**config.mk**
```make
export PLATFORM = asap7
export DESIGN_NAME = window_ctrl
export DESIGN_NICKNAME = d
export VERILOG_FILES = /design/src/rtl/edge_pkg.sv /design/src/rtl/raster_counter.sv /design/src/rtl/window_ctrl.sv
export SDC_FILE = /design/constraint.sdc
export NUM_CORES = 1
export LEC_CHECK = 0
export BUFFER_PORTS_ARGS = -buffer_cell BUFx2_ASAP7_75t_R
export CAP_MARGIN = 10
export CORE_ASPECT_RATIO = 1.1
export CORE_MARGIN = 1
export CORE_UTILIZATION = 28
export CORNER = TC
export DETAILED_ROUTE_END_ITERATION = 7
export PLACE_DENSITY = 0.53
export SETUP_SLACK_MARGIN = 20.0
export SLEW_MARGIN = 30
export SYNTH_ARGS = -nofsm -noshare
export SYNTH_HDL_FRONTEND = slang
export SYNTH_SLANG_ARGS = --single-unit
```
**constraint.sdc**
```tcl
# times in ps, capacitances in fF
create_clock -name clock -period 620 [get_ports clock]
set_input_delay 186 -clock clock [delete_from_list [all_inputs] [get_ports clock]]
set_output_delay 186 -clock clock [all_outputs]
set_load 0.5 [all_outputs]
```
**src/rtl/edge_pkg.sv**
```systemverilog
// Shared types and constants for the edge-detection pipeline.
package edge_pkg;

  typedef enum logic [1:0] {
    IDLE  = 2'd0,
    RUN   = 2'd1,
    DRAIN = 2'd2
  } state_t;

  localparam int WIN_SIZE = 3;

endpackage

```
**src/rtl/raster_counter.sv**
```systemverilog
// Raster-order row/column position counter; advances one pixel per advance pulse.
module raster_counter #(
  parameter int WIDTH  = 540,
  parameter int HEIGHT = 405
) (
  input  logic                      clock,
  input  logic                      reset,
  input  logic                      clear,
  input  logic                      advance,
  output logic [$clog2(HEIGHT)-1:0] row,
  output logic [$clog2(WIDTH)-1:0]  col,
  output logic                      last
);

  localparam int RW = $clog2(HEIGHT);
  localparam int CW = $clog2(WIDTH);
  localparam logic [CW-1:0] COL_LAST = CW'(WIDTH - 1);
  localparam logic [RW-1:0] ROW_LAST = RW'(HEIGHT - 1);

  logic [RW-1:0] r_row;
  logic [CW-1:0] r_col;
  logic          w_col_last;
  logic          w_row_last;

  assign w_col_last = (r_col == COL_LAST);
  assign w_row_last = (r_row == ROW_LAST);

  always_ff @(posedge clock) begin
    if (reset || clear) begin
      r_row <= '0;
      r_col <= '0;
    end else if (advance) begin
      if (w_col_last) begin
        r_col <= '0;
        // Wrap the row too so the counter is frame-aligned even without clear.
        r_row <= w_row_last ? '0 : r_row + RW'(1);
      end else begin
        r_col <= r_col + CW'(1);
      end
    end
  end

  assign row  = r_row;
  assign col  = r_col;
  assign last = w_row_last && w_col_last;

endmodule

```
**src/rtl/window_ctrl.sv**
```systemverilog
// Line-buffer sequencer: accepts raster pixels, drives the 3x3 shift register
// and flags complete in-image windows, holding them under backpressure.
//
// Handshake: a transfer happens on a rising clock edge where valid && ready.
// Input side: in_valid/in_ready, a transfer is shift_en. Output side:
// win_valid/win_ready; win_valid, win_row and win_col hold stable until taken.
module window_ctrl
  import edge_pkg::*;
#(
  parameter int IMG_WIDTH  = 540,
  parameter int IMG_HEIGHT = 405
) (
  input  logic                          clock,
  input  logic                          reset,
  input  logic                          start,
  input  logic                          in_valid,
  input  logic [7:0]                    in_pixel,
  output logic                          in_ready,
  output logic                          shift_en,
  output logic [7:0]                    pixel_in,
  output logic                          win_valid,
  input  logic                          win_ready,
  output logic [$clog2(IMG_HEIGHT)-1:0] win_row,
  output logic [$clog2(IMG_WIDTH)-1:0]  win_col,
  output logic                          busy,
  output logic                          frame_done,
  output state_t                        dbg_state
);

  localparam int RW = $clog2(IMG_HEIGHT);
  localparam int CW = $clog2(IMG_WIDTH);
  localparam logic [RW-1:0] ROW_MIN = RW'(WIN_SIZE - 1);
  localparam logic [CW-1:0] COL_MIN = CW'(WIN_SIZE - 1);

  state_t        r_state;
  state_t        w_next_state;
  logic          w_in_ready;
  logic          w_shift_en;
  logic          w_clear;
  logic          w_consume;
  logic          w_completes;
  logic [RW-1:0] w_row;
  logic [CW-1:0] w_col;
  logic          w_last;

  logic          r_win_valid;
  logic [RW-1:0] r_win_row;
  logic [CW-1:0] r_win_col;
  logic          r_frame_done;

  raster_counter #(
    .WIDTH  (IMG_WIDTH),
    .HEIGHT (IMG_HEIGHT)
  ) u_raster_counter (
    .clock   (clock),
    .reset   (reset),
    .clear   (w_clear),
    .advance (w_shift_en),
    .row     (w_row),
    .col     (w_col),
    .last    (w_last)
  );

  always_ff @(posedge clock) begin
    if (reset) begin
      r_state <= IDLE;
    end else begin
      r_state <= w_next_state;
    end
  end

  always_comb begin
    w_next_state = r_state;
    w_in_ready   = 1'b0;
    w_clear      = 1'b0;
    case (r_state)
      IDLE: begin
        if (start) begin
          w_clear      = 1'b1;
          w_next_state = RUN;
        end
      end
      RUN: begin
        w_in_ready = !r_win_valid || win_ready;
        if (in_valid && w_in_ready && w_last) begin
          w_next_state = DRAIN;
        end
      end
      DRAIN: begin
        if (r_win_valid && win_ready) begin
          w_next_state = IDLE;
        end
      end
      default: w_next_state = IDLE;
    endcase
  end

  assign w_shift_en  = in_valid && w_in_ready;
  assign w_consume   = r_win_valid && win_ready;
  // Columns 0-1 are excluded so a window never straddles a row wrap.
  assign w_completes = (w_row >= ROW_MIN) && (w_col >= COL_MIN);

  always_ff @(posedge clock) begin
    if (reset) begin
      r_win_valid <= 1'b0;
      r_win_row   <= '0;
      r_win_col   <= '0;
    end else if (w_shift_en && w_completes) begin
      r_win_valid <= 1'b1;
      r_win_row   <= w_row - RW'(1);
      r_win_col   <= w_col - CW'(1);
    end else if (w_consume) begin
      r_win_valid <= 1'b0;
    end
  end

  always_ff @(posedge clock) begin
    if (reset) begin
      r_frame_done <= 1'b0;
    end else begin
      r_frame_done <= (r_state == DRAIN) && w_consume;
    end
  end

  assign in_ready   = w_in_ready;
  assign shift_en   = w_shift_en;
  assign pixel_in   = in_pixel;
  assign win_valid  = r_win_valid;
  assign win_row    = r_win_row;
  assign win_col    = r_win_col;
  assign busy       = (r_state != IDLE);
  assign frame_done = r_frame_done;
  assign dbg_state  = r_state;

endmodule

```
==> metrics, run 1 <==
status=finished, final reports clean; Worst setup SP type=primary input; power density over cell area=3656 nW/um^2; synthesized area per cell=about 0.13 um^2; Most common cell on crit path=BUFx2; Worst Tran Pin Value=144.1 ps; Slowest cell on crit path=OR4x1; FMAX=1990 MHz; main combinational cell family by area after synthesis=simple AND/OR/NAND/NOR gates; pre-CTS setup slack=115.5 ps; vias in the first global route=1904; Lkg Pwr=0.03389 uW; Seq/Total Area, Yosys=a little under two fifths; first-pass GRT wire length=894 um; share of layout cells above drive strength 1=around 33%; Cell variety after synth=25; simple-gate portion of the synthesized area=30.83%; Synth Register Bits=42; max incr delay on CP=between 50 and 60 ps; FF-to-FF Start=u_raster_counter.col[0]; max_cap viols=0; clock sinks=42; WP data required=434 ps; clock latency on the worst-skew pair=56 ps; Peak VDD IR=819.8 uV; port buffer count=30; fin. max-slew vios=0; CP Cell Sequence=BUFx2 -> NOR2x1 -> OR4x1 -> INVx1 -> BUFx2; Final Hold Viols=0; clock-pin slew on the worst setup and hold paths=22 ps; commonest non-fill, non-tap cell in the layout=DFFHQNx1; Setup crit end kind=primary output; final net count=281; via/cell ratio=approximately 5.9; cts repair resizes=0; CTS buffer count=5; worst hold-check path type=register to register; first-pass iteration count of the detailed router=4; final setup fails=0; DR iter-0 viols=29; skew final=between 3 and 4 ps; routed via count=roughly 2.1k; H-tree depth=2; fill cell count=545; Global Route Usage Sum=4.202%; postcts setup bufs=0; routed wire length=roughly 540 um; worst setup margin=117.5 ps; Post-Syn Area=between 30 and 40 um^2; Total Negative Setup Slacks=0 ps; Top Ports=between 40 and 50; XOR/XNOR Fraction of Synth Area=8.963%; # rows=between 40 and 50; relative slew slack=54.96%; Die Wd=12.23 um; CTS Hold Buffers Added=0; Clock Path Buffers=2; drc violations=0; largest net degree at the start of global routing=37; HPWL Detailed=between 400 and 500 um; RSZ-0062 raised after global routing=false; net count after synthesis=269; GP Congestion=0.5014; Ys Warns=1; largest delay contributor family on the critical path=simple AND/OR/NAND/NOR gates; area grow syn2layout=9.643%; Buf+Inv Stages, Crit Path=3; core area=112.4 um^2; critical path type=primary input to primary output; die area=162.0 um^2; synthesized instance count=256; die height=13.25 um; most frequent cells in the layout=DFFHQNx1, INVx1, BUFx2; number of diodes=0; GR Overflow Total=0; Worst Min Path Start=win_row[4]; WL per Instance=around 1.5 um; CP Launch Point=win_ready; Starting Density=~29%; CP Data Arrival Time=roughly 320 ps; CTS Root Cell=BUFx4; antenna-violating nets left=0; Period minus WS final=between 500 and 600 ps; complex-gate fraction of the synthesized area=between 10% and 20%; Tcrit/Tclk final=81.06%; CTS tree=done; Adder-Cell Fraction of Synth Area=0%; CP Max Fanout=5
## layer usage
metal	track usage [%]	vias to the layer above	wire (um)
M1	-	871	-
M4	1.504	27	43
M6	0	0	0
M7	0	-	0
M2	10.48	1083	248
M3	7.352	93	234
M5	1.383	2	13
## layout make-up
cell class | instances | area, um^2 | area share [%]
Clock buffer | 6 | 0.6269 | 1.775
Timing Repair Buffer | 31 | 2.274 | 6.441
Tap cell | 82 | 2.391 | 6.771
Multi-Input combinational cell | 157 | 16.40 | 46.45
Inverter | 31 | 1.371 | 3.881
Sequential cell | 42 | 12.25 | 34.68
## final timing paths
check / endpoint / slack (ps) / depth (start not counted)
worst max register to register: u_raster_counter.col[7] / 297 / 5
worst min-delay path: win_row[4] / 66 / 2
worst min register to register: win_row[4] / 66 / 2
worst max-delay path: shift_en / 117 / 5
## worst reg2reg max path: stages, from the launching register on
cell and delay [ps]:
DFFHQNx1 85, OR2x2 37, OR5x1 68, OR5x1 64, XOR2x2 40, AND2x4 18
## cell usage after synthesis
library cell	number	area, um^2
AND2x2	8	0.6998
AND2x4	1	0.1458
AND3x1	22	1.925
AND3x2	1	0.1021
AND4x1	7	0.7144
AND5x1	2	0.2333
AO21x1	3	0.2624
AOI21x1	7	0.8165
BUFx2	18	1.312
BUFx3	5	0.4374
BUFx6f	3	0.4374
DFFHQNx1	42	12.25
INVx1	30	1.312
INVx2	1	0.05832
NAND2x1	27	2.362
NOR2x1	6	0.5249
OA211x2	13	1.516
OA21x2	4	0.4082
OAI21x1	5	0.5832
OR2x2	5	0.4374
OR3x1	11	0.9623
OR4x1	11	1.123
OR5x1	6	0.6998
XNOR2x2	8	1.283
XOR2x2	10	1.604
## state kept, by name, indices dropped and copies added (netlist names)
signal and count:
win_valid 1, dbg_state 2, u_raster_counter.row 9, frame_done 1, u_raster_counter.col 10, win_col 10
win_row 9
## cell families after synthesis
logic type | Yosys count
AND/OR/NAND/NOR | 107
flip-flops | 42
buffers and inverters | 57
AO/OA/AOI/OAI | 32
XOR/XNOR | 18
## metrics by stage
| stage | total power, uW | cells | cell area [um^2] | util (%) | hold slack, ps |
|---|---|---|---|---|---|
| floorplan | 89.82 | 256 | 32.21 | - | 64.39 |
| global placement | 90.39 | 343 | 34.69 | 30.86 | 66.30 |
| detailed placement | 90.42 | 343 | 34.69 | 30.86 | 66.05 |
| CTS | 129.9 | 349 | 35.31 | 31.42 | 66.48 |
| global route | 132.8 | 349 | 35.31 | 31.42 | 68.82 |
| finish | 129.1 | 349 | 35.31 | 31.42 | 65.99 |
## where the power goes
group / switching (uW) / leakage, uW / internal, uW / total [uW]
registers: 0.590 / 0.00919 / 79.9 / 80.5
logic: 3.64 / 0.0240 / 2.75 / 6.41
clock network: 24.5 / 0.000733 / 17.7 / 42.2
Note: power is estimated with default switching activity, not from simulation.
==> run 2, diff against run 1 <==
==> constraint.sdc (replaced) <==
# times in ps, capacitances in fF
create_clock -name clock -period 490 [get_ports clock]
set_input_delay 147 -clock clock [delete_from_list [all_inputs] [get_ports clock]]
set_output_delay 147 -clock clock [all_outputs]
set_load 0.5 [all_outputs]
==> run 2 against run 1 <==
Effect of this change:
- worst hold slack got worse by 0.14 ps
- first-iteration DRC count rose by 24%
- final area grew 1.0%
- sequential power rose by 27%
- clock power up 55%
- cell count is 0.86% higher
- critical path depth stayed put
- global-route usage about the same
- critical endpoint unchanged
- largest cell class unchanged
==> metrics, run 2 (synthesized netlist as in run 1, its figures left out) <==
status=finished, final reports clean; postcts setup bufs=0; clock sinks=42; internal power=137.4 uW; first-pass iteration count of the detailed router=2; critical path type=primary input to primary output; Top Ports=47; Lkg Pwr=0.03437 uW; final setup fails=0; commonest non-fill, non-tap cell in the layout=DFFHQNx1; max incr delay on CP=~56 ps; fin. max-slew vios=0; skew final=2.857 ps; CP Max Fanout=5; cts repair resizes=0; FF+latch area=roughly 12 um^2; power share of the clock group=37.2%; P_sw=37.89 uW; Slowest cell on crit path=OR4x1; drc violations=0; Worst setup SP type=primary input; final net count=282; # rows=slightly above 40; port buffer count=30; largest delay contributor family on the critical path=simple AND/OR/NAND/NOR gates; Flop pwr share=58.1%; Starting Density=28.66%; WP data required=343 ps; Clock Path Buffers=2; die area=~160 um^2; first-pass GRT wire length=just under 900 um; Peak VDD IR=1632 uV; area grow syn2layout=10.77%; power density over cell area=between 4000 and 5000 nW/um^2; Non-Filler Instances=about 350; Worst Tran Pin Value=111.3 ps; via/cell ratio=between 5 and 6; Final Power=about 180 uW; number of diodes=0; most frequent cells in the layout=DFFHQNx1, BUFx2, INVx1; RSZ-0062 raised after global routing=false; GP Congestion=0.5126; FMAX=2356 MHz; placed cell count=344; CP Data Arrival Time=277 ps; worst hold-check path type=register to register; WL per Instance=1.554 um; core area=112.4 um^2; part of the power in combinational logic=4.8%; GR Overflow Total=0; Tcrit/Tclk final=86.63%; Global Route Usage Sum=4.193%; clock latency on the worst-skew pair=roughly 56 ps; pre-CTS setup slack=around 66 ps; vias in the first global route=1816; share of layout cells above drive strength 1=33.70%; DR iter-0 viols=36; CTS Hold Buffers Added=0; Buf+Inv Stages, Crit Path=3; CTS buffer count=5; largest net degree at the start of global routing=37; multi-input logic area=16.40 um^2; CP Cell Sequence=BUFx2 -> NOR2x1 -> OR4x1 -> INVx1 -> BUFx2; max_cap viols=0; routed wire length=547 um; Setup crit end kind=primary output; switch share=between 20 and 25%; Most common cell on crit path=BUFx2; final hold slack=65.85 ps; Total Negative Setup Slacks=0 ps; worst setup margin=~66 ps; CTS tree=done; relative slew slack=between 60% and 70%; die height=13.25 um; routed via count=around 2.1k; Period minus WS final=424.5 ps; HPWL Detailed=around 400 um; Final Hold Viols=0; antenna-violating nets left=0; fill cell count=531; CTS Root Cell=BUFx4; H-tree depth=2; Die Wd=12.23 um; clock-pin slew on the worst setup and hold paths=23 ps
run 2: stage by stage:
| stage | instance area, um^2 | utilization (%) |
|---|---|---|
| after floorplan | 32.21 | - |
| after global placement | 34.77 | 30.94 |
| after detailed placement | 34.77 | 30.94 |
| after CTS | 35.68 | 31.75 |
| after global routing | 35.68 | 31.75 |
| final | 35.68 | 31.75 |
run 2: routing by layer:
metal | track usage (%) | wire (um) | share of wire [%] | vias to the layer above
M1 | - | - | - | 875
M2 | 10.59 | 247 | 45 | 1080
M3 | 7.167 | 236 | 43 | 94
M4 | 1.603 | 49 | 9.0 | 26
M5 | 1.357 | 13 | 2.4 | 2
M6 | 0 | 0 | 0 | 0
M7 | 0 | 0 | 0 | -
run 2: power by group through the flow:
stage | registers (uW) | logic [uW] | clock network [uW]
after floorplan | 106 | 7.82 | 0
after global placement | 106 | 8.38 | 0
after detailed placement | 106 | 8.37 | 0
after CTS | 102 | 8.40 | 66.3
after global routing | 102 | 8.86 | 69.1
final | 102 | 8.34 | 65.2
run 2: final cells by class:
| type | instances | area share (%) |
|---|---|---|
| well taps | 82 | 6.702 |
| multi-input cells | 157 | 45.97 |
| flip-flops and latches | 42 | 34.33 |
| repair buffers | 32 | 6.620 |
| clock buffers | 8 | 2.534 |
| inverters | 31 | 3.841 |
run 2: final timing paths:
check / start / end / slack [ps] / cells past startpoint
worst max register to register: u_raster_counter.col[0] / u_raster_counter.col[7] / 167 / 5
worst max-delay path: win_ready / shift_en / 66 / 5
worst min-delay path: win_row[4] / win_row[4] / 66 / 2
worst min register to register: win_row[4] / win_row[4] / 66 / 2
run 2: tightest hold or removal path: stages (launching register included):
cell,delay (ps)
DFFHQNx1,55
NAND2x1,10
AND3x1,16
==> run 3, diff against run 2 <==
--- a/config.mk
+++ b/config.mk
@@ -12,9 +12,10 @@
 export CORE_UTILIZATION = 28
 export CORNER = TC
 export DETAILED_ROUTE_END_ITERATION = 7
+export GPL_TIMING_DRIVEN = 0
 export PLACE_DENSITY = 0.53
 export SETUP_SLACK_MARGIN = 20.0
-export SLEW_MARGIN = 30
+export SLEW_MARGIN = 5
 export SYNTH_ARGS = -nofsm -noshare
 export SYNTH_HDL_FRONTEND = slang
 export SYNTH_SLANG_ARGS = --single-unit
==> run 3 against run 2 <==
Effect of this change:
- setup slack worse by 6.8 ps
- largest cell class unchanged
- count of clock-buffer cells in the layout unchanged
- combinational power up 38%
- register-to-register slack better by 17 ps
- critical endpoint unchanged
- clock skew increased by 0.61 ps
- via count up 5.6%
==> metrics, run 3 (synthesized netlist as in run 1, its figures left out) <==
CP Data Arrival Time=284 ps; Top Ports=47; die height=13.25 um; Starting Density=28.66%; WL M4=46 um; WL M3=around 250 um; GR Overflow Total=0; via/cell ratio=5.714; max_cap viols=0; port buffer count=38; cells on worst reg2reg path=7; routed wire length=around 600 um; share of layout cells above drive strength 1=40.73%; area grow syn2layout=18.83%; Die Wd=12.23 um; core area=112.4 um^2; critical path type=primary input to primary output; CP Max Fanout=5; worst hold-check path type=register to register; first-pass iteration count of the detailed router=3; vias in the first global route=2056; most frequent cells in the layout=BUFx2, DFFHQNx1, INVx1; GP Congestion=0.5007; Final Hold Viols=0; Worst setup SP type=primary input; clock-pin slew on the worst setup and hold paths=about 24 ps; # rows=approximately 40; commonest non-fill, non-tap cell in the layout=BUFx2; CP Launch Point=win_ready; Period minus WS final=431.3 ps; Design Area, Final=about 38 um^2; clock sinks=42; power density over cell area=4665 nW/um^2; reg2reg end=win_row[5]; CTS Hold Buffers Added=0; CTS Root Cell=BUFx4; die area=162.0 um^2; relative slew slack=76.10%; status=finished, final reports clean; Peak VDD IR=between 1500 and 2000 uV; WL per Instance=1.578 um; Tcrit/Tclk final=88.02%; final net count=314; Global Route Usage Sum=4.538%; CTS tree=done; routed via count=2194; M2 wire length=283 um; Worst R2R Setup Slack=184 ps; WP data required=343 ps; H-tree depth=2; largest net degree at the start of global routing=13; Lkg Pwr=0.03857 uW; number of diodes=0; fill cell count=584; fin. max-slew vios=0; DR iter-0 viols=52; cts repair resizes=0; drc violations=0; Clock Path Buffers=2; final hold slack=65.92 ps; skew final=3.462 ps; postcts setup bufs=0; HPWL Detailed=467.6 um; FMAX=2319 MHz; Placed Area=37.37 um^2; crit path capture=shift_en; first-pass GRT wire length=961 um; FF-to-FF Start=win_valid; Worst Tran Pin Value=76.49 ps; clock latency on the worst-skew pair=between 50 and 60 ps; Total Negative Setup Slacks=0 ps; RSZ-0062 raised after global routing=false; Setup crit end kind=primary output; CTS buffer count=5; antenna-violating nets left=0; final setup fails=0
==> run 3: changes by cell type in the layout (fill, tap and decap cells not counted), sizes merged <==
cell | previous run | this run
BUF | 40 | 72
==> run 3: area by class of cell <==
cell class | instances | area, um^2 | share of cell area (%)
multi-input cells | 157 | 16.40 | 42.86
flip-flops and latches | 42 | 12.25 | 32.00
repair buffers | 38 | 2.770 | 7.238
well taps | 82 | 2.391 | 6.248
plain buffers | 26 | 2.187 | 5.714
inverters | 31 | 1.371 | 3.581
clock buffers | 8 | 0.9040 | 2.362
==> run 3: worst min path at each step <==
| stage | end | depth (start not counted) | slack (ps) | from |
|---|---|---|---|---|
| 2_1_floorplan | win_col[2] | 2 | 64 | win_col[2] |
| 3_5_place_dp | win_row[4] | 2 | 66 | win_row[4] |
| 5_1_grt | win_col[2] | 2 | 68 | win_col[2] |
| 6_report | win_row[4] | 2 | 66 | win_row[4] |
| 3_3_place_gp | win_row[4] | 2 | 67 | win_row[4] |
| 4_1_cts | win_row[4] | 2 | 66 | win_row[4] |
==> run 3: metal layers <==
metal,share of wire (%),vias up,global-route usage [%]
M7,0,-,0
M6,0,0,0
M5,4.0,0,1.885
M4,7.6,24,1.603
M3,42,85,7.835
M2,47,1146,11.13
M1,-,939,-
==> run 3: per-stage QoR <==
step	instances	power, uW	worst slack (ps)	utilization (%)
after CTS	384	180.0	60.51	34.06
after floorplan	256	113.6	116.6	-
final	384	178.5	58.72	34.06
after global routing	384	183.0	55.07	34.06
after global placement	376	117.5	60.24	33.25
after detailed placement	376	117.5	61.16	33.25
==> run 3: power by group <==
part | leakage, uW | internal [uW] | switching, uW | total [uW]
combinational | 0.0283 | 5.75 | 5.68 | 11.5
clock | 0.00111 | 32.7 | 32.9 | 65.6
sequential | 0.00919 | 101 | 0.397 | 101
==> run 3: critical path, cell delays in order <==
cell and delay [ps]:
BUFx2 19, NOR2x1 23, OR4x1 59, INVx1 15
BUFx2 19
